### src/rtl/dmem_cell_port_if.sv
// Bundle of core-side move handshake and DMEM RD/WD <-> RF/WF bus signals.
// master is the requester's view; slave is the core/memory environment's view.
interface dmem_cell_port_if #(
  parameter int AW = 15,
  parameter int DW = 8
);
  logic          mv_req;
  logic [AW-1:0] mv_ptr;
  logic [DW-1:0] cell_wdata;
  logic          cell_dirty;
  logic          mv_ack;
  logic [DW-1:0] cell_rdata;
  logic          busy;
  logic          err;
  logic [AW-1:0] DP;
  logic [DW-1:0] WDATA;
  logic          WD;
  logic          RD;
  logic          WF;
  logic          RF;
  logic [DW-1:0] RDATA;

  modport master (
    input  mv_req, mv_ptr, cell_wdata, cell_dirty, WF, RF, RDATA,
    output mv_ack, cell_rdata, busy, err, DP, WDATA, WD, RD
  );

  modport slave (
    output mv_req, mv_ptr, cell_wdata, cell_dirty, WF, RF, RDATA,
    input  mv_ack, cell_rdata, busy, err, DP, WDATA, WD, RD
  );
endinterface

### src/rtl/dmem_cell_port.sv
// Core-side requester: on a pointer move, writes back a dirty cell, reads the
// cell at the new pointer and acknowledges the core, with a wait-state timeout.
module dmem_cell_port #(
  parameter int AW  = 15,
  parameter int DW  = 8,
  parameter int TMO = 64
) (
  input  logic             clk,
  input  logic             rst_n,
  dmem_cell_port_if.master bus
);

  typedef enum logic [2:0] {IDLE, WR_ARM, WR_WAIT, RD_ARM, RD_WAIT, ACK} state_t;

  localparam int            CW       = $clog2(TMO);
  // Firing one count early makes a stuck strobe stay high for TMO-1 cycles.
  localparam logic [CW-1:0] TMO_LAST = CW'(TMO - 2);

  state_t        state;
  logic [AW-1:0] cur_ptr;
  logic [AW-1:0] new_ptr;
  logic [DW-1:0] wbuf;
  logic [CW-1:0] tmo_cnt;
  logic          waiting;
  logic          advance;
  logic          tmo_hit;

  always_comb begin
    waiting = 1'b1;
    advance = 1'b0;
    case (state)
      WR_ARM:  advance = !bus.WF;
      WR_WAIT: advance = bus.WF;
      RD_ARM:  advance = !bus.RF && !bus.WF;
      RD_WAIT: advance = bus.RF;
      default: waiting = 1'b0;
    endcase
    tmo_hit = waiting && !advance && (tmo_cnt == TMO_LAST);
  end

  assign bus.WDATA = wbuf;

  always_ff @(posedge clk) begin
    if (state == IDLE && bus.mv_req) new_ptr <= bus.mv_ptr;
  end

  always_ff @(posedge clk or negedge rst_n) begin
    if (!rst_n) begin
      state          <= IDLE;
      cur_ptr        <= '0;
      wbuf           <= '0;
      tmo_cnt        <= '0;
      bus.mv_ack     <= 1'b0;
      bus.cell_rdata <= '0;
      bus.busy       <= 1'b0;
      bus.err        <= 1'b0;
      bus.DP         <= '0;
      bus.WD         <= 1'b0;
      bus.RD         <= 1'b0;
    end else begin
      bus.mv_ack <= 1'b0;
      if (tmo_hit) begin
        // Abandon the access but keep the core's pointer view consistent.
        state          <= ACK;
        tmo_cnt        <= '0;
        bus.err        <= 1'b1;
        bus.WD         <= 1'b0;
        bus.RD         <= 1'b0;
        bus.cell_rdata <= '0;
        cur_ptr        <= new_ptr;
        bus.DP         <= new_ptr;
        bus.mv_ack     <= 1'b1;
      end else begin
        if (waiting && !advance) tmo_cnt <= tmo_cnt + 1'b1;
        case (state)
          IDLE: begin
            if (bus.mv_req) begin
              wbuf     <= bus.cell_wdata;
              tmo_cnt  <= '0;
              bus.busy <= 1'b1;
              if (bus.cell_dirty) begin
                state <= WR_ARM;
              end else if (bus.mv_ptr != cur_ptr) begin
                state <= RD_ARM;
              end else begin
                state          <= ACK;
                bus.cell_rdata <= bus.cell_wdata;
                bus.mv_ack     <= 1'b1;
              end
            end
          end
          WR_ARM: begin
            if (advance) begin
              state   <= WR_WAIT;
              tmo_cnt <= '0;
              bus.WD  <= 1'b1;
              bus.DP  <= cur_ptr;
            end
          end
          WR_WAIT: begin
            if (advance) begin
              tmo_cnt <= '0;
              bus.WD  <= 1'b0;
              if (new_ptr == cur_ptr) begin
                state          <= ACK;
                bus.cell_rdata <= wbuf;
                bus.mv_ack     <= 1'b1;
              end else begin
                state <= RD_ARM;
              end
            end
          end
          RD_ARM: begin
            if (advance) begin
              state   <= RD_WAIT;
              tmo_cnt <= '0;
              bus.RD  <= 1'b1;
              bus.DP  <= new_ptr;
            end
          end
          RD_WAIT: begin
            if (advance) begin
              state          <= ACK;
              tmo_cnt        <= '0;
              bus.RD         <= 1'b0;
              bus.cell_rdata <= bus.RDATA;
              cur_ptr        <= new_ptr;
              bus.DP         <= new_ptr;
              bus.mv_ack     <= 1'b1;
            end
          end
          ACK: begin
            state    <= IDLE;
            tmo_cnt  <= '0;
            bus.busy <= 1'b0;
            bus.DP   <= cur_ptr;
          end
          default: state <= IDLE;
        endcase
      end
    end
  end

endmodule
### src/flat_wrapper.sv
// flat-port wrapper written by rule: the top's interface ports become plain ports
module dmem_cell_port_flat 
#(
  parameter int AW  = 15,
  parameter int DW  = 8,
  parameter int TMO = 64
)
  (clk, rst_n, bus_mv_req, bus_mv_ptr, bus_cell_wdata, bus_cell_dirty, bus_WF, bus_RF, bus_RDATA, bus_mv_ack, bus_cell_rdata, bus_busy, bus_err, bus_DP, bus_WDATA, bus_WD, bus_RD);
  dmem_cell_port_if #(.AW(AW), .DW(DW)) bus_i ();
  input  logic clk;
  input  logic rst_n;
  input wire logic [$bits(bus_i.mv_req)-1:0] bus_mv_req;
  input wire logic [$bits(bus_i.mv_ptr)-1:0] bus_mv_ptr;
  input wire logic [$bits(bus_i.cell_wdata)-1:0] bus_cell_wdata;
  input wire logic [$bits(bus_i.cell_dirty)-1:0] bus_cell_dirty;
  input wire logic [$bits(bus_i.WF)-1:0] bus_WF;
  input wire logic [$bits(bus_i.RF)-1:0] bus_RF;
  input wire logic [$bits(bus_i.RDATA)-1:0] bus_RDATA;
  output wire logic [$bits(bus_i.mv_ack)-1:0] bus_mv_ack;
  output wire logic [$bits(bus_i.cell_rdata)-1:0] bus_cell_rdata;
  output wire logic [$bits(bus_i.busy)-1:0] bus_busy;
  output wire logic [$bits(bus_i.err)-1:0] bus_err;
  output wire logic [$bits(bus_i.DP)-1:0] bus_DP;
  output wire logic [$bits(bus_i.WDATA)-1:0] bus_WDATA;
  output wire logic [$bits(bus_i.WD)-1:0] bus_WD;
  output wire logic [$bits(bus_i.RD)-1:0] bus_RD;
  assign bus_i.mv_req = bus_mv_req;
  assign bus_i.mv_ptr = bus_mv_ptr;
  assign bus_i.cell_wdata = bus_cell_wdata;
  assign bus_i.cell_dirty = bus_cell_dirty;
  assign bus_i.WF = bus_WF;
  assign bus_i.RF = bus_RF;
  assign bus_i.RDATA = bus_RDATA;
  assign bus_mv_ack = bus_i.mv_ack;
  assign bus_cell_rdata = bus_i.cell_rdata;
  assign bus_busy = bus_i.busy;
  assign bus_err = bus_i.err;
  assign bus_DP = bus_i.DP;
  assign bus_WDATA = bus_i.WDATA;
  assign bus_WD = bus_i.WD;
  assign bus_RD = bus_i.RD;
  dmem_cell_port #(.AW(AW), .DW(DW), .TMO(TMO)) u_core (.clk(clk), .rst_n(rst_n), .bus(bus_i));
endmodule
### config.mk
export PLATFORM = ihp-sg13g2
export DESIGN_NAME = dmem_cell_port_flat
export DESIGN_NICKNAME = d
export VERILOG_FILES = /design/src/rtl/dmem_cell_port_if.sv /design/src/rtl/dmem_cell_port.sv /design/src/flat_wrapper.sv
export SDC_FILE = /design/constraint.sdc
export NUM_CORES = 1
export LEC_CHECK = 0
export ABC_AREA = 1
export BUFFER_PORTS_ARGS = -buffer_cell sg13g2_buf_2
export CAP_MARGIN = 5
export CORE_MARGIN = 24
export CORE_UTILIZATION = 25
export CTS_BUF_LIST = sg13g2_buf_2
export DETAILED_ROUTE_END_ITERATION = 8
export PLACE_DENSITY = 0.53
export SYNTH_ARGS = -nofsm -noshare
export SYNTH_HDL_FRONTEND = slang
export SYNTH_SLANG_ARGS = --single-unit
### constraint.sdc
create_clock -name clk -period 1.34 [get_ports clk]
set_input_delay 0.134 -clock clk [delete_from_list [all_inputs] [get_ports clk]]
set_output_delay 0.134 -clock clk [all_outputs]
set_load 0.02 [all_outputs]
### ihp-sg13g2_excerpts/config.mk
# From ihp-sg13g2/config.mk (excerpt)
# The design's config.mk overrides what is set with ?=.
export DONT_USE_CELLS += \
sg13g2_lgcp_1 \
sg13g2_sighold \
sg13g2_slgcp_1 \
sg13g2_dfrbp_2
export CORE_MARGIN ?= 17.5
export PLACE_DENSITY ?= 0.65
export MIN_ROUTING_LAYER    ?= Metal2
export MAX_ROUTING_LAYER    ?= Metal5
### ihp-sg13g2_excerpts/tech.lef
# From ihp-sg13g2/lef/sg13g2_tech.lef (excerpt)
LAYER Metal1
  TYPE ROUTING ;
  DIRECTION HORIZONTAL ;
  PITCH 0.42 ;
  WIDTH 0.16 ;
END Metal1
LAYER Metal2
  TYPE ROUTING ;
  DIRECTION VERTICAL ;
  PITCH 0.48 ;
  WIDTH 0.20 ;
END Metal2
LAYER Metal3
  TYPE ROUTING ;
  DIRECTION HORIZONTAL ;
  PITCH 0.42 ;
  WIDTH 0.20 ;
END Metal3
LAYER Metal4
  TYPE ROUTING ;
  DIRECTION VERTICAL ;
  PITCH 0.48 ;
  WIDTH 0.20 ;
END Metal4
LAYER Metal5
  TYPE ROUTING ;
  DIRECTION HORIZONTAL ;
  PITCH 0.42 ;
  WIDTH 0.20 ;
END Metal5
# From ihp-sg13g2/lef/sg13g2_stdcell.lef (excerpt)
SITE CoreSite
  CLASS CORE ;
  SIZE 0.48 BY 3.78 ;
END CoreSite
### ihp-sg13g2_excerpts/setRC.tcl
# From ihp-sg13g2/setRC.tcl (excerpt)
# kohm/um and pF/um, for estimates until the routed wires are extracted.
set_layer_rc -layer Metal2 -resistance 2.53519E-03 -capacitance 1.69121E-04
set_layer_rc -layer Metal3 -resistance 1.54329E-03 -capacitance 1.82832E-04
set_layer_rc -layer Metal4 -resistance 6.31424E-04 -capacitance 1.66454E-04
set_layer_rc -layer Metal5 -resistance 6.84051E-04 -capacitance 8.57431E-05
set_wire_rc -signal -resistance 2.07259E-03 -capacitance 1.73072E-04
set_wire_rc -clock -resistance 2.48603E-03 -capacitance 1.44812E-04
### ihp-sg13g2_excerpts/cells.lib
/* Excerpt of the cell library that the flow read, with its values unchanged. It holds, for a
   selection of cell families, the type with the most total area after synthesis of run 1. It also
   covers part of the worst setup path after synthesis of run 1. Delay tables are given for some
   arcs of that path, cut to the rows and columns near its slews and loads. Further tables are
   examples, with their first few index points only. Other cells, attributes and tables are omitted.
   */
/* ihp-sg13g2/lib/sg13g2_stdcell_typ_1p20V_25C.lib */
library (sg13g2_stdcell_typ_1p20V_25C) {
  delay_model : table_lookup;
  capacitive_load_unit (1,pf);
  leakage_power_unit : "1pW";
  time_unit : "1ns";
  voltage_unit : "1V";
  nom_temperature : 25;
  nom_voltage : 1.2;
  operating_conditions (sg13g2_stdcell_typ_1p20V_25C) {
    process : 1;
    temperature : 25;
    voltage : 1.2;
  }
  power_lut_template (POWER_7x7ds1) {
    variable_1 : input_transition_time;
    variable_2 : total_output_net_capacitance;
  }
  lu_table_template (TIMING_DELAY_7x7ds1) {
    variable_1 : input_net_transition;
    variable_2 : total_output_net_capacitance;
  }
  power_lut_template (passive_POWER_7x1ds1) {
    variable_1 : input_transition_time;
  }
  cell (sg13g2_a21oi_1) {
    area : 9.072;
    cell_leakage_power : 114.477;
    pin (Y) {
      direction : "output";
      function : "!((A1*A2)+B1)";
    }
    pin (A1) {
      direction : "input";
      capacitance : 0.00301392;
    }
    pin (A2) {
      direction : "input";
      capacitance : 0.00304949;
    }
    pin (B1) {
      direction : "input";
      capacitance : 0.00287829;
    }
  }
  cell (sg13g2_buf_8) {
    area : 23.5872;
    pin (X) {
      direction : "output";
      function : "A";
      timing () {
        related_pin : "A";
        timing_sense : positive_unate;
        timing_type : combinational;
        cell_rise (TIMING_DELAY_7x7ds1) {
          index_1 ("0.0186, 0.0966, 0.174");
          index_2 ("0.001, 0.1872, 0.312");
          values ( \
            "0.0558704, 0.128711, 0.172578", \
            "0.0936785, 0.167695, 0.211413", \
            "0.118276, 0.194256, 0.23788" \
          );
        }
      }
    }
    pin (A) {
      direction : "input";
      capacitance : 0.00856578;
    }
  }
  cell (sg13g2_dfrbpq_1) {
    area : 48.9888;
    cell_leakage_power : 510.516;
    pin (Q) {
      direction : "output";
      function : "IQ";
      timing () {
        related_pin : "CLK";
        timing_sense : non_unate;
        timing_type : rising_edge;
        cell_rise (TIMING_DELAY_7x7ds1) {
          index_1 ("0.0186, 0.0966");
          index_2 ("0.001, 0.0234, 0.039");
          values ( \
            "0.156312, 0.221556, 0.264872", \
            "0.193883, 0.259702, 0.303134" \
          );
        }
      }
    }
    pin (CLK) {
      direction : "input";
      capacitance : 0.00276968;
      internal_power () {
        rise_power (passive_POWER_7x1ds1) {
          index_1 ("0.0186, 0.0966, 0.174");
          values ( \
            "0.0110468, 0.0106605, 0.0106869" \
          );
        }
      }
    }
    pin (D) {
      direction : "input";
      capacitance : 0.00141962;
    }
    pin (RESET_B) {
      direction : "input";
      capacitance : 0.00508666;
    }
    ff (IQ,IQN) {
      clear : "RESET_B'";
      clocked_on : "CLK";
      next_state : "D";
    }
  }
  cell (sg13g2_nand2_1) {
    area : 7.2576;
    cell_leakage_power : 81.2456;
    pin (Y) {
      direction : "output";
      function : "!(A*B)";
      internal_power () {
        related_pin : "B";
        rise_power (POWER_7x7ds1) {
          index_1 ("0.0186, 0.0966, 0.174");
          index_2 ("0.001, 0.0234");
          values ( \
            "0.00191815, 0.00206323", \
            "0.00176814, 0.00192937", \
            "0.00188254, 0.00186873" \
          );
        }
      }
    }
    pin (A) {
      direction : "input";
      capacitance : 0.00288593;
    }
    pin (B) {
      direction : "input";
      capacitance : 0.00297812;
    }
  }
  cell (sg13g2_nand2_2) {
    area : 10.8864;
    pin (Y) {
      direction : "output";
      function : "!(A*B)";
      timing () {
        related_pin : "A";
        timing_sense : negative_unate;
        timing_type : combinational;
        cell_rise (TIMING_DELAY_7x7ds1) {
          index_1 ("0.0186, 0.0966");
          index_2 ("0.001, 0.0468");
          values ( \
            "0.0204448, 0.0866931", \
            "0.0389719, 0.129352" \
          );
        }
        cell_fall (TIMING_DELAY_7x7ds1) {
          index_1 ("0.0186, 0.0966");
          index_2 ("0.001, 0.0468");
          values ( \
            "0.027759, 0.128487", \
            "0.0486642, 0.169885" \
          );
        }
      }
    }
    pin (A) {
      direction : "input";
      capacitance : 0.00559162;
    }
    pin (B) {
      direction : "input";
      capacitance : 0.00571313;
    }
  }
  cell (sg13g2_nand3_1) {
    area : 9.072;
    pin (Y) {
      direction : "output";
      function : "!(A*B*C)";
      timing () {
        related_pin : "B";
        timing_sense : negative_unate;
        timing_type : combinational;
        cell_fall (TIMING_DELAY_7x7ds1) {
          index_1 ("0.0186, 0.0966");
          index_2 ("0.001, 0.0234, 0.039");
          values ( \
            "0.0533148, 0.188643, 0.281644", \
            "0.0793009, 0.223065, 0.316535" \
          );
        }
      }
    }
    pin (A) {
      direction : "input";
      capacitance : 0.00287977;
    }
    pin (B) {
      direction : "input";
      capacitance : 0.00300949;
    }
    pin (C) {
      direction : "input";
      capacitance : 0.00297917;
    }
  }
  cell (sg13g2_nor2_1) {
    area : 7.2576;
    cell_leakage_power : 82.9235;
    pin (Y) {
      direction : "output";
      function : "!(A+B)";
    }
    pin (A) {
      direction : "input";
      capacitance : 0.00304068;
    }
    pin (B) {
      direction : "input";
      capacitance : 0.00291906;
    }
  }
  cell (sg13g2_nor2_2) {
    area : 10.8864;
    pin (Y) {
      direction : "output";
      function : "!(A+B)";
      timing () {
        related_pin : "B";
        timing_sense : negative_unate;
        timing_type : combinational;
        cell_fall (TIMING_DELAY_7x7ds1) {
          index_1 ("0.0186, 0.0966");
          index_2 ("0.001, 0.0234");
          values ( \
            "0.0197571, 0.0476104", \
            "0.0386333, 0.0870498" \
          );
        }
      }
    }
    pin (A) {
      direction : "input";
      capacitance : 0.00580332;
    }
    pin (B) {
      direction : "input";
      capacitance : 0.00560432;
    }
  }
  cell (sg13g2_o21ai_1) {
    area : 9.072;
    pin (Y) {
      direction : "output";
      function : "!((A1+A2)*B1)";
      timing () {
        related_pin : "A2";
        timing_sense : negative_unate;
        timing_type : combinational;
        cell_rise (TIMING_DELAY_7x7ds1) {
          index_1 ("0.0186, 0.0966, 0.174");
          index_2 ("0.001, 0.0234");
          values ( \
            "0.0584838, 0.216364", \
            "0.0878974, 0.251992", \
            "0.108542, 0.286795" \
          );
        }
      }
    }
    pin (A1) {
      direction : "input";
      capacitance : 0.00337155;
    }
    pin (A2) {
      direction : "input";
      capacitance : 0.0033406;
    }
    pin (B1) {
      direction : "input";
      capacitance : 0.00320963;
    }
  }
  cell (sg13g2_xnor2_1) {
    area : 14.5152;
    cell_leakage_power : 194.767;
    pin (Y) {
      direction : "output";
      function : "!(A^B)";
    }
    pin (A) {
      direction : "input";
      capacitance : 0.00562179;
    }
    pin (B) {
      direction : "input";
      capacitance : 0.00508831;
    }
  }
}
# Use of the excerpt's cells after synthesis of run 1
# synth_cell_usage
cell	n	total_area_um2
dfrbpq_1	75	3674.2
nand2_1	139	1008.8
xnor2_1	25	362.9
a21oi_1	35	317.5
nor2_1	37	268.5
nand2_2	24	261.3
o21ai_1	24	217.7
buf_8	5	117.9
nand3_1	10	90.7
nor2_2	6	65.3
other types (18)	110	1061.0
total	490	7445.9

# Slew, load and delay along the worst setup path after synthesis of run 1
# OpenSTA, ideal clock, no wires.
# synth_path_start
kind	register to register
launch_clock_arrival_ns	0.0000
# synth_arcs
cell	pins	edges	in_slew_ns	output_load_pF	arc_delay_ns	t_out_ns
dfrbpq_1	CLK -> Q	rise -> rise	0.0000	0.0087	0.1698	0.1698
buf_8	A -> X	rise -> rise	0.0467	0.0351	0.0829	0.2527
nor2_2	B -> Y	rise -> fall	0.0320	0.0112	0.0372	0.2899
nand2_2	A -> Y	fall -> rise	0.0380	0.0087	0.0372	0.3272
buf_8	A -> X	rise -> rise	0.0437	0.0271	0.0783	0.4055
nand3_1	B -> Y	rise -> fall	0.0281	0.0086	0.1026	0.5081
nand3_1	B -> Y	fall -> rise	0.0979	0.0087	0.0847	0.5928
buf_8	A -> X	rise -> rise	0.0658	0.0194	0.0860	0.6788
nand3_1	A -> Y	rise -> fall	0.0254	0.0084	0.0916	0.7704
buf_8	A -> X	fall -> fall	0.0945	0.0311	0.1100	0.8804
o21ai_1	A2 -> Y	fall -> rise	0.0296	0.0039	0.0829	0.9633
buf_4	A -> X	rise -> rise	0.0764	0.0320	0.1274	1.0907
buf_16	A -> X	rise -> rise	0.0504	0.0568	0.0824	1.1731
nand2_2	A -> Y	rise -> fall	0.0294	0.0028	0.0348	1.2080
nand2_1	A -> Y	fall -> rise	0.0319	0.0014	0.0275	1.2355
# synth_capture
arrival_ns	1.2355
required_ns	1.2241
path_slack_ns	-0.0114

==> results of run 1 <==
[how the worst max path moves through the flow]
stage,to,slack [ns],depth (start not counted)
global placement,u_core.bus.cell_rdata[0],-0.09,14
CTS,u_core.bus.DP[0],0.0001,12
floorplan,u_core.bus.DP[10],0.007,14
finish,u_core.bus.DP[0],-0.01,10
global route,u_core.bus.DP[0],-0.14,11
detailed placement,u_core.cur_ptr[3],-0.1,13
[final cells by class]
type | count | area (um2) | area share (%)
Tie cell | 15 | 108.9 | 1.141
Clock buffer | 17 | 154.2 | 1.617
Multi-Input combinational cell | 356 | 3358 | 35.21
Timing Repair Buffer | 194 | 1994 | 20.91
Sequential cell | 75 | 3689 | 38.67
Clock inverter | 5 | 27.22 | 0.2853
Inverter | 36 | 206.8 | 2.169
[state kept, by name, indices dropped and copies added, names as in the netlist]
name / flops
u_core.bus.RD: 1
u_core.state: 3
u_core.bus.cell_rdata: 8
u_core.bus.WD: 1
u_core.bus.busy: 1
u_core.tmo_cnt: 6
u_core.cur_ptr: 15
u_core.bus.DP: 15
u_core.bus.mv_ack: 1
u_core.bus.WDATA: 8
u_core.new_ptr: 15
u_core.bus.err: 1
[what timing repair did]
action                                  4_1_cts  5_1_grt
endpoints found under the hold margin        23        0
resized for setup                            20       30
setup buffers                                12        9
endpoints found under the setup margin       40       45
hold buffers                                 23        0
pin swaps                                     6        9
[cell usage after synthesis (9+ instances only)]
master	n	area, um2
nand2_1	139	1009
dfrbpq_1	75	3674
nor2_1	37	268.5
a21oi_1	35	317.5
inv_1	33	179.6
xnor2_1	25	362.9
nand2_2	24	261.3
o21ai_1	24	217.7
nand4_1	15	163.3
buf_1	11	79.83
a22oi_1	10	108.5
nand3_1	10	90.72
mux2_1	9	163.3
[through the flow]
step	setup TNS, ns	hold slack [ns]	power, mW	instances
2_1_floorplan	0	0.2310	7.719	504
3_3_place_gp	-1.235	0.2763	9.047	633
3_5_place_dp	-2.652	0.2792	9.143	633
4_1_cts	0	0.05775	10.09	690
5_1_grt	-2.536	0.01341	10.89	698
6_report	-0.01862	0.05841	10.17	698
[kinds of logic after synthesis]
kind of cell,share of synthesized area [%]
DFF,49.34
muxes,2.193
AOI/OAI and AO/OA,8.645
and+or+nand+nor,27.17
other,0.09747
buffers and inverters,6.701
xor gates and xnor gates,5.848
[power by group through the flow]
| stage | registers, mW | logic [mW] | clock network, mW |
|---|---|---|---|
| floorplan | 5.09 | 2.62 | 0 |
| global placement | 4.91 | 4.14 | 0 |
| detailed placement | 4.93 | 4.21 | 0 |
| CTS | 4.89 | 4.40 | 0.806 |
| global route | 4.97 | 5.04 | 0.885 |
| finish | 4.88 | 4.52 | 0.766 |
[metal layers]
metal | global-route usage (%) | vias up | wire, um
Metal1 | - | 2023 | -
Metal2 | 11.92 | 1633 | 9378
Metal3 | 7.639 | 78 | 7344
Metal4 | 0.1092 | 0 | 535
Metal5 | 0 | - | 0
[worst max-delay path, delay by kind of cell (launching register included)]
kind          cells  cell delay (ns)
buf+inv           4             0.57
flops             1             0.24
simple gates      6             0.44
==> impl_metrics.tcl, run 1 <==
set metrics [dict create \
    stdcell_area_um2 9538 \
    post_drt_via_cell_ratio 5.350 \
    antennaDiodeCount 0 \
    clockPowerShare_pct 7.5 \
    final_cell_mix "nand2_1 (125), buf_2 (108), dfrbpq_1 (67), buf_1 (62), nand2_2 (38)" \
    dpl_cell_area_um2 8644 \
    powerDensity_nw_per_um2 1066 \
    cp.arrival_ns 1.58 \
    initial_core_util_pct 25.40 \
    numPortBuffers 72 \
    startpoint "u_core.state[1]" \
    r2r_end "u_core.bus.DP[0]" \
    dr.pass1.iters 4 \
    path_class "reg -> reg" \
    dp_hpwl_um 13760 \
    swShare_pct 34.26 \
    wl_per_cell_um 24.72 \
    routed_wl_um 17260 \
    r2r.worst_path.cells 10 \
    grt_antenna_before_repair 0 \
    path_max_fanout 8 \
    cts_buffers 17 \
    fanout_violations 1 \
    tapcell.inserted 0 \
    final_nets 732 \
    drc 0 \
    post-route-period-util_pct 101.0 \
    cpPeakStageDelay_ns 0.24 \
    path_clk_slew_ns 0.06 \
    fin_util_pct 32.54 \
    ios 73 \
    yosysSeqAreaShare_pct 49.34 \
    clockBufferDepth 2 \
    synthToLayoutAreaGrowth_pct 28.09 \
    fmax_mhz 739.1 \
    synthDistinctLibCells 28 \
    ys_ff_latch 75 \
    skew_ns 0.01487 \
    cp_cell_sequence "nor2_2, buf_2, nand2_2, buf_1, buf_1, buf_1, nand4_1, nand2_1, nand2_1, nand2_1" \
    syn-cell-area_um2 7446 \
    root_buffer "buf_2" \
    setup_violations 3 \
    design.die.area_um2 48660 \
    setup_ws_ns -0.01292 \
    drt_iter0_drc 120 \
    slew_headroom_pct 90.77 \
    syn_inst 490 \
    start_kind "flip-flop" \
    syn_avg_cell_area_um2 15.20 \
    p_int_mw 6.684 \
    cp.required_ns 1.56 \
    pwr-share-seq_pct 48.0 \
    gp_congestion 0.5226 \
    rsz0062_at_grt "true" \
    grt_pass1_wl_um 26270 \
    drive_gt1_share_pct 27.65 \
    dpl_worst_slack_ns -0.09846 \
    ant_nets 0 \
    h-tree-depth 4 \
    dieWidth_um 220.6 \
    p_switching_mw 3.483 \
    violations "fanout limit, setup timing" \
    layout_commonest_cell "nand2_1" \
    hold_class "in -> async" \
    clkSinkCount 75 \
    grt_overflow 0 \
    row_count 45 \
    p_leak_nw 1278 \
    tritoncts "done" \
    tightest_slew_ns 0.2316 \
    cp_slowest_cell "dfrbpq_2" \
    combinationalPowerShare_pct 44.4 \
    min_period_ns 1.353 \
    yosysWarnings 1 \
    track_usage_pct 4.802 \
    cap_violations 0 \
    grt_max_degree 17 \
    finalHoldViolCount 0 \
    coreArea_um2 29310 \
    die_y_um 220.6 \
    irDropWorstVdd_v 0.02128 \
    worstSetupEndpointType "flip-flop" \
    synth_ff_type "dfrbpq_1" \
    drv_slew 0 \
    clock_latency_ns 0.34 \
    grt_pass1_vias 3964 \
    status "complete, but fails checks" \
    vias 3734 \
    reg2reg_from "u_core.state[1]" \
    reg2reg_slack_ns -0.01 \
    fill_cells 1993 \
]
(Power assumes the default switching activity.)
==> inputs of run 2 (changes only) <==
MAX_ROUTING_LAYER = Metal4   (was default)
==> run 2 against run 1 <==
The flow still finishes with violations (fanout limit, setup timing). Non-clock buffer count up 2. Clock-buffer cell count unchanged. Sequential share of layout area decreased by 0.17 points. Cell area grew 0.49%. Sequential power is essentially flat. Cell count up 0.29%.
==> impl_metrics.tcl, run 2 (same netlist as run 1, synthesis figures left out) <==
set metrics [dict create \
    drc 0 \
    path_clk_slew_ns 0.07 \
    grt_pass1_vias 3974 \
    tns_ns -0.06131 \
    drv_slew 0 \
    path_max_fanout 6 \
    final_nets 734 \
    ios 73 \
    powerDensity_nw_per_um2 1070 \
    tritoncts "done" \
    fanout_violations 1 \
    drive_gt1_share_pct 29.14 \
    start_kind "flip-flop" \
    tightest_slew_ns 0.2270 \
    dr.pass1.iters 4 \
    dpl_worst_slack_ns -0.09846 \
    skew_ns 0.01457 \
    initial_core_util_pct 25.40 \
    h-tree-depth 4 \
    clkSinkCount 75 \
    cp_top_family "simple AND/OR/NAND/NOR gates" \
    cp_num_buf_inv 5 \
    tapcell.inserted 0 \
    min_period_ns 1.355 \
    numPortBuffers 72 \
    row_count 45 \
    cp.required_ns 1.56 \
    coreArea_um2 29310 \
    vias 3753 \
    cts_buffers 17 \
    gp_congestion 0.6475 \
    setup_ws_ns -0.01459 \
    track_usage_pct 6.656 \
    setup_violations 7 \
    cpMostUsedCell "nand3_1" \
    fill_cells 1998 \
    grt_max_degree 17 \
    irDropWorstVdd_v 0.02577 \
    cpPeakStageDelay_ns 0.23 \
    routed_wl_um 17320 \
    hold_class "in -> async" \
    post_drt_via_cell_ratio 5.361 \
    grt_pass1_wl_um 26300 \
    layout_commonest_cell "nand2_1" \
    cp_slowest_cell "dfrbpq_2" \
    die_y_um 220.6 \
    cap_violations 0 \
    drt_iter0_drc 144 \
    ant_nets 0 \
    violations "fanout limit, setup timing" \
    grt_overflow 0 \
    slew_headroom_pct 90.95 \
    p_leak_nw 1274 \
    rsz0062_at_grt "true" \
    fmax_mhz 738.2 \
    finalHoldViolCount 0 \
    grt_antenna_before_repair 0 \
    worstSetupEndpointType "flip-flop" \
    cp.arrival_ns 1.58 \
    clock_latency_ns 0.34 \
    final_cell_mix "nand2_1 (120), buf_2 (110), dfrbpq_1 (66), buf_1 (62), nand2_2 (43)" \
    clockBufferDepth 2 \
    path_class "reg -> reg" \
    dp_hpwl_um 13760 \
    wl_per_cell_um 24.74 \
    design.die.area_um2 48660 \
    totalPowerFinal_mw 10.25 \
    top_regs "u_core.bus.DP: 15 flops, u_core.cur_ptr: 15 flops, u_core.new_ptr: 15 flops" \
    root_buffer "buf_2" \
    antennaDiodeCount 0 \
    synthToLayoutAreaGrowth_pct 28.73 \
    dieWidth_um 220.6 \
    cp_cell_sequence "inv_4, nor2_2, buf_4, nand2_2, nand3_1, nand3_1, buf_2, nand3_1, buf_2, nor2_2, nor2b_2, buf_4, nand2_1, nand2_1" \
    hold_ws_ns 0.06290 \
    dpl_cell_area_um2 8644 \
    status "complete, but fails checks" \
    post-route-period-util_pct 101.1 \
    stdcell_area_um2 9585 \
]
## run 2: cell count changes in the layout (fill, tap and decap cells not counted)
| cell | delta |
|---|---|
| dfrbpq_2 | +1 |
| nand2_2 | +5 |
| dfrbpq_1 | -1 |
| nor2_2 | +2 |
| nand2_1 | -5 |
| nor2_1 | -2 |
| inv_2 | +1 |
| inv_1 | -1 |
| buf_2 | +2 |
## run 2: what timing repair did
action                                  CTS  global route
hold buffers                             23             0
pin swaps                                 6            10
resized for setup                        20            41
setup buffers                            12            11
endpoints found under the setup margin   40            45
endpoints found under the hold margin    23             0
## run 2: worst paths after layout
kind	depth (start not counted)	slack [ns]	from	end
hold / removal	1	0.06	rst_n	u_core.bus.mv_ack
max in group asynchronous	3	0.85	rst_n	u_core.bus.DP[11]
min in group clk	5	0.13	bus_RDATA[0]	u_core.bus.cell_rdata[0]
hold reg to reg	2	0.29	u_core.bus.cell_rdata[4]	u_core.bus.cell_rdata[4]
setup reg to reg	14	-0.01	u_core.state[1]	u_core.bus.DP[1]
setup / recovery	14	-0.01	u_core.state[1]	u_core.bus.DP[1]
## run 2: stage by stage
stage | instances | util, %
global route | 700 | 32.70
floorplan | 504 | -
CTS | 690 | 31.93
detailed placement | 633 | 29.49
finish | 700 | 32.70
global placement | 633 | 29.49
## run 2: layer usage
metal / wire, um / global-route usage [%] / vias up
Metal1: - / - / 2029
Metal2: 9613 / 11.99 / 1644
Metal3: 7298 / 7.603 / 80
Metal4: 405 / 0.1092 / 0
Metal5: 0 / - / -
## run 2: area by class of cell
cell class	instances	area, um2	share of cell area (%)
sequential	75	3690	38.50
multi-input combinational	356	3384	35.30
timing repair buffer	196	2012	20.99
inverter	36	208.7	2.177
clock buffer	17	154.2	1.609
tie	15	108.9	1.136
clock inverter	5	27.22	0.2839
## run 2: power by group
group | switching [mW] | internal [mW]
Combinational | 2.54 | 2.05
Sequential | 0.479 | 4.41
Clock | 0.511 | 0.258
Total | 3.53 | 6.72
==> inputs of run 3 (changes only) <==
PLACE_DENSITY = 0.51   (was 0.53)
==> run 3 against run 2 <==
The run still ends with fanout limit, setup timing unresolved. Largest cell class unchanged. Sequential power grew 0.8%. Power shrank 2.4%. Highest routed layer unchanged. Cell area shrank 2.3%. First-iteration DRC count shrank 13%. Wire length shrank 2.3%.
==> impl_metrics.tcl, run 3 (same netlist as run 1, synthesis figures left out) <==
set metrics [dict create \
    r2r_end "u_core.bus.DP[8]" \
    synthToLayoutAreaGrowth_pct 25.78 \
    drive_gt1_share_pct 25.33 \
    root_buffer "buf_2" \
    tightest_slew_ns 0.2040 \
    finalHoldViolCount 0 \
    die_y_um 220.6 \
    post-route-period-util_pct 100.1 \
    whs_path_depth 5 \
    grt_antenna_before_repair 0 \
    min_period_ns 1.342 \
    globalRoutemetal4Util_pct 0 \
    top_regs "u_core.bus.DP: 15 flops, u_core.cur_ptr: 15 flops, u_core.new_ptr: 15 flops" \
    cp.required_ns 1.56 \
    fmax_mhz 745.4 \
    startpoint "u_core.state[1]" \
    grtUsagemetal3_pct 7.468 \
    cpPeakStageDelay_ns 0.23 \
    grt_max_degree 17 \
    drc 0 \
    cp_top_family "buffers and inverters" \
    min_from "bus_RDATA[1]" \
    cp.arrival_ns 1.57 \
    cap_violations 0 \
    cp_num_cells 14 \
    violations "fanout limit, setup timing" \
    design.die.area_um2 48660 \
    tapcell.inserted 0 \
    powerDensity_nw_per_um2 1069 \
    dieWidth_um 220.6 \
    path_class "reg -> reg" \
    ios 73 \
    drv_slew 0 \
    crit_path_end "u_core.bus.DP[8]" \
    layout_commonest_cell "nand2_1" \
    final_cell_mix "nand2_1 (134), buf_2 (105), dfrbpq_1 (64), buf_1 (59), inv_1 (38)" \
    cp_cell_sequence "inv_4, nor2_2, nand3_1, nand2_1, nor2b_1, nand3_1, buf_4, nand3_1, buf_2, o21ai_1, buf_2, buf_8, nand2_2, nand2_1" \
    p_leak_nw 1283 \
    path_max_fanout 8 \
    dpl_worst_slack_ns -0.1349 \
    fin_util_pct 31.95 \
    final_nets 721 \
    h-tree-depth 4 \
    start_kind "flip-flop" \
    fill_cells 2005 \
    initial_core_util_pct 25.40 \
    clock_latency_ns 0.35 \
    rsz0062_at_grt "true" \
    setup_violations 1 \
    cts_buffers 17 \
    irDropWorstVdd_v 0.01426 \
    ant_nets 0 \
    numPortBuffers 72 \
    hold_class "in -> reg" \
    dp_hpwl_um 13590 \
    clockBufferDepth 2 \
    row_count 45 \
    reg2reg_from "u_core.state[1]" \
    r2r.worst_path.cells 14 \
    cp_slowest_cell "dfrbpq_2" \
    post_drt_via_cell_ratio 5.421 \
    routed_wl_um 16920 \
    fanout_violations 1 \
    grt_overflow 0 \
    slew_headroom_pct 91.86 \
    skew_ns 0.01393 \
    hold_ws_ns 0.1201 \
    cpMostUsedCell "nand3_1" \
    top_usage_layer "Metal2" \
    gp_congestion 0.6670 \
    antennaDiodeCount 0 \
    clkSinkCount 75 \
    vias 3724 \
    dr.pass1.iters 4 \
    grt_pass1_vias 4009 \
    tritoncts "done" \
    status "complete, but fails checks" \
    cp_num_buf_inv 5 \
    grt_pass1_wl_um 26290 \
    setup_ws_ns -0.001542 \
    grt_util_metal2_pct 12.26 \
    wl_per_cell_um 24.63 \
    path_clk_slew_ns 0.06 \
    drt_iter0_drc 125 \
    track_usage_pct 6.653 \
    worstSetupEndpointType "flip-flop" \
    reg2reg_slack_ns -0.002 \
    coreArea_um2 29310 \
]
==> run 3: changes by cell type in the layout (fill, tap and decap cells not counted), moves of 2 or more <==
cell      change
nand2_1      +14
nand2_2      -14
nor2_1        +6
nor2_2        -6
buf_2         -5
buf_4         -5
buf_1         -3
a21oi_1       +2
a21oi_2       -2
dfrbpq_1      -2
dfrbpq_2      +2
inv_1         +2
inv_2         -2
==> run 3: how the worst min path moves through the flow <==
stage | endpoint | slack (ns)
final | u_core.bus.cell_rdata[1] | 0.12
after global routing | u_core.bus.cell_rdata[1] | 0.06
after CTS | u_core.bus.WDATA[0] | 0.03
after detailed placement | u_core.bus.DP[4] | 0.28
after global placement | u_core.bus.cell_rdata[4] | 0.28
after floorplan | u_core.bus.DP[0] | 0.23
==> run 3: tightest hold or removal path, stage by stage <==
cell and delay, ns:
buf_2 0.06, a22oi_1 0.08, a21oi_1 0.08, nand2_1 0.04, nand2_1 0.04
==> run 3: area by class of cell <==
class                   instances  area (um2)  share of cell area, %
repair buffers                183        1865                  19.91
flip-flops and latches         75        3694                  39.44
tie cells                      15       108.9                  1.162
clock inverters                 5       27.22                 0.2906
clock buffers                  17       154.2                  1.647
inverters                      36       205.0                  2.189
multi-input cells             356        3311                  35.35
==> run 3: repair_timing <==
item                       in CTS  in global routing
hold buffers                   23                  1
gates resized for setup        10                 18
pin swaps                       3                  3
hold endpoints to repair       23                  2
setup buffers                   7                  8
setup endpoints to repair      38                 44
==> run 3: where the power goes <==
part | total, mW | internal, mW | switching, mW
Combinational | 4.31 | 1.92 | 2.39
Clock | 0.767 | 0.258 | 0.508
Sequential | 4.93 | 4.42 | 0.512
==> run 3: per-stage QoR <==
step | power, mW | TNS [ns] | instances | cell area [um2]
after floorplan | 7.719 | 0 | 504 | 7548
after global placement | 9.088 | -1.030 | 628 | 8582
after detailed placement | 9.163 | -3.226 | 628 | 8582
after CTS | 10.03 | -0.01299 | 679 | 9217
after global routing | 10.73 | -5.041 | 687 | 9366
final | 10.01 | -0.001542 | 687 | 9366
==> run 3: routing by layer <==
layer / routed length [um] / up-vias
Metal5: 0 / -
Metal3: 7261 / 43
Metal2: 9393 / 1670
Metal1: - / 2011
Metal4: 263 / 0
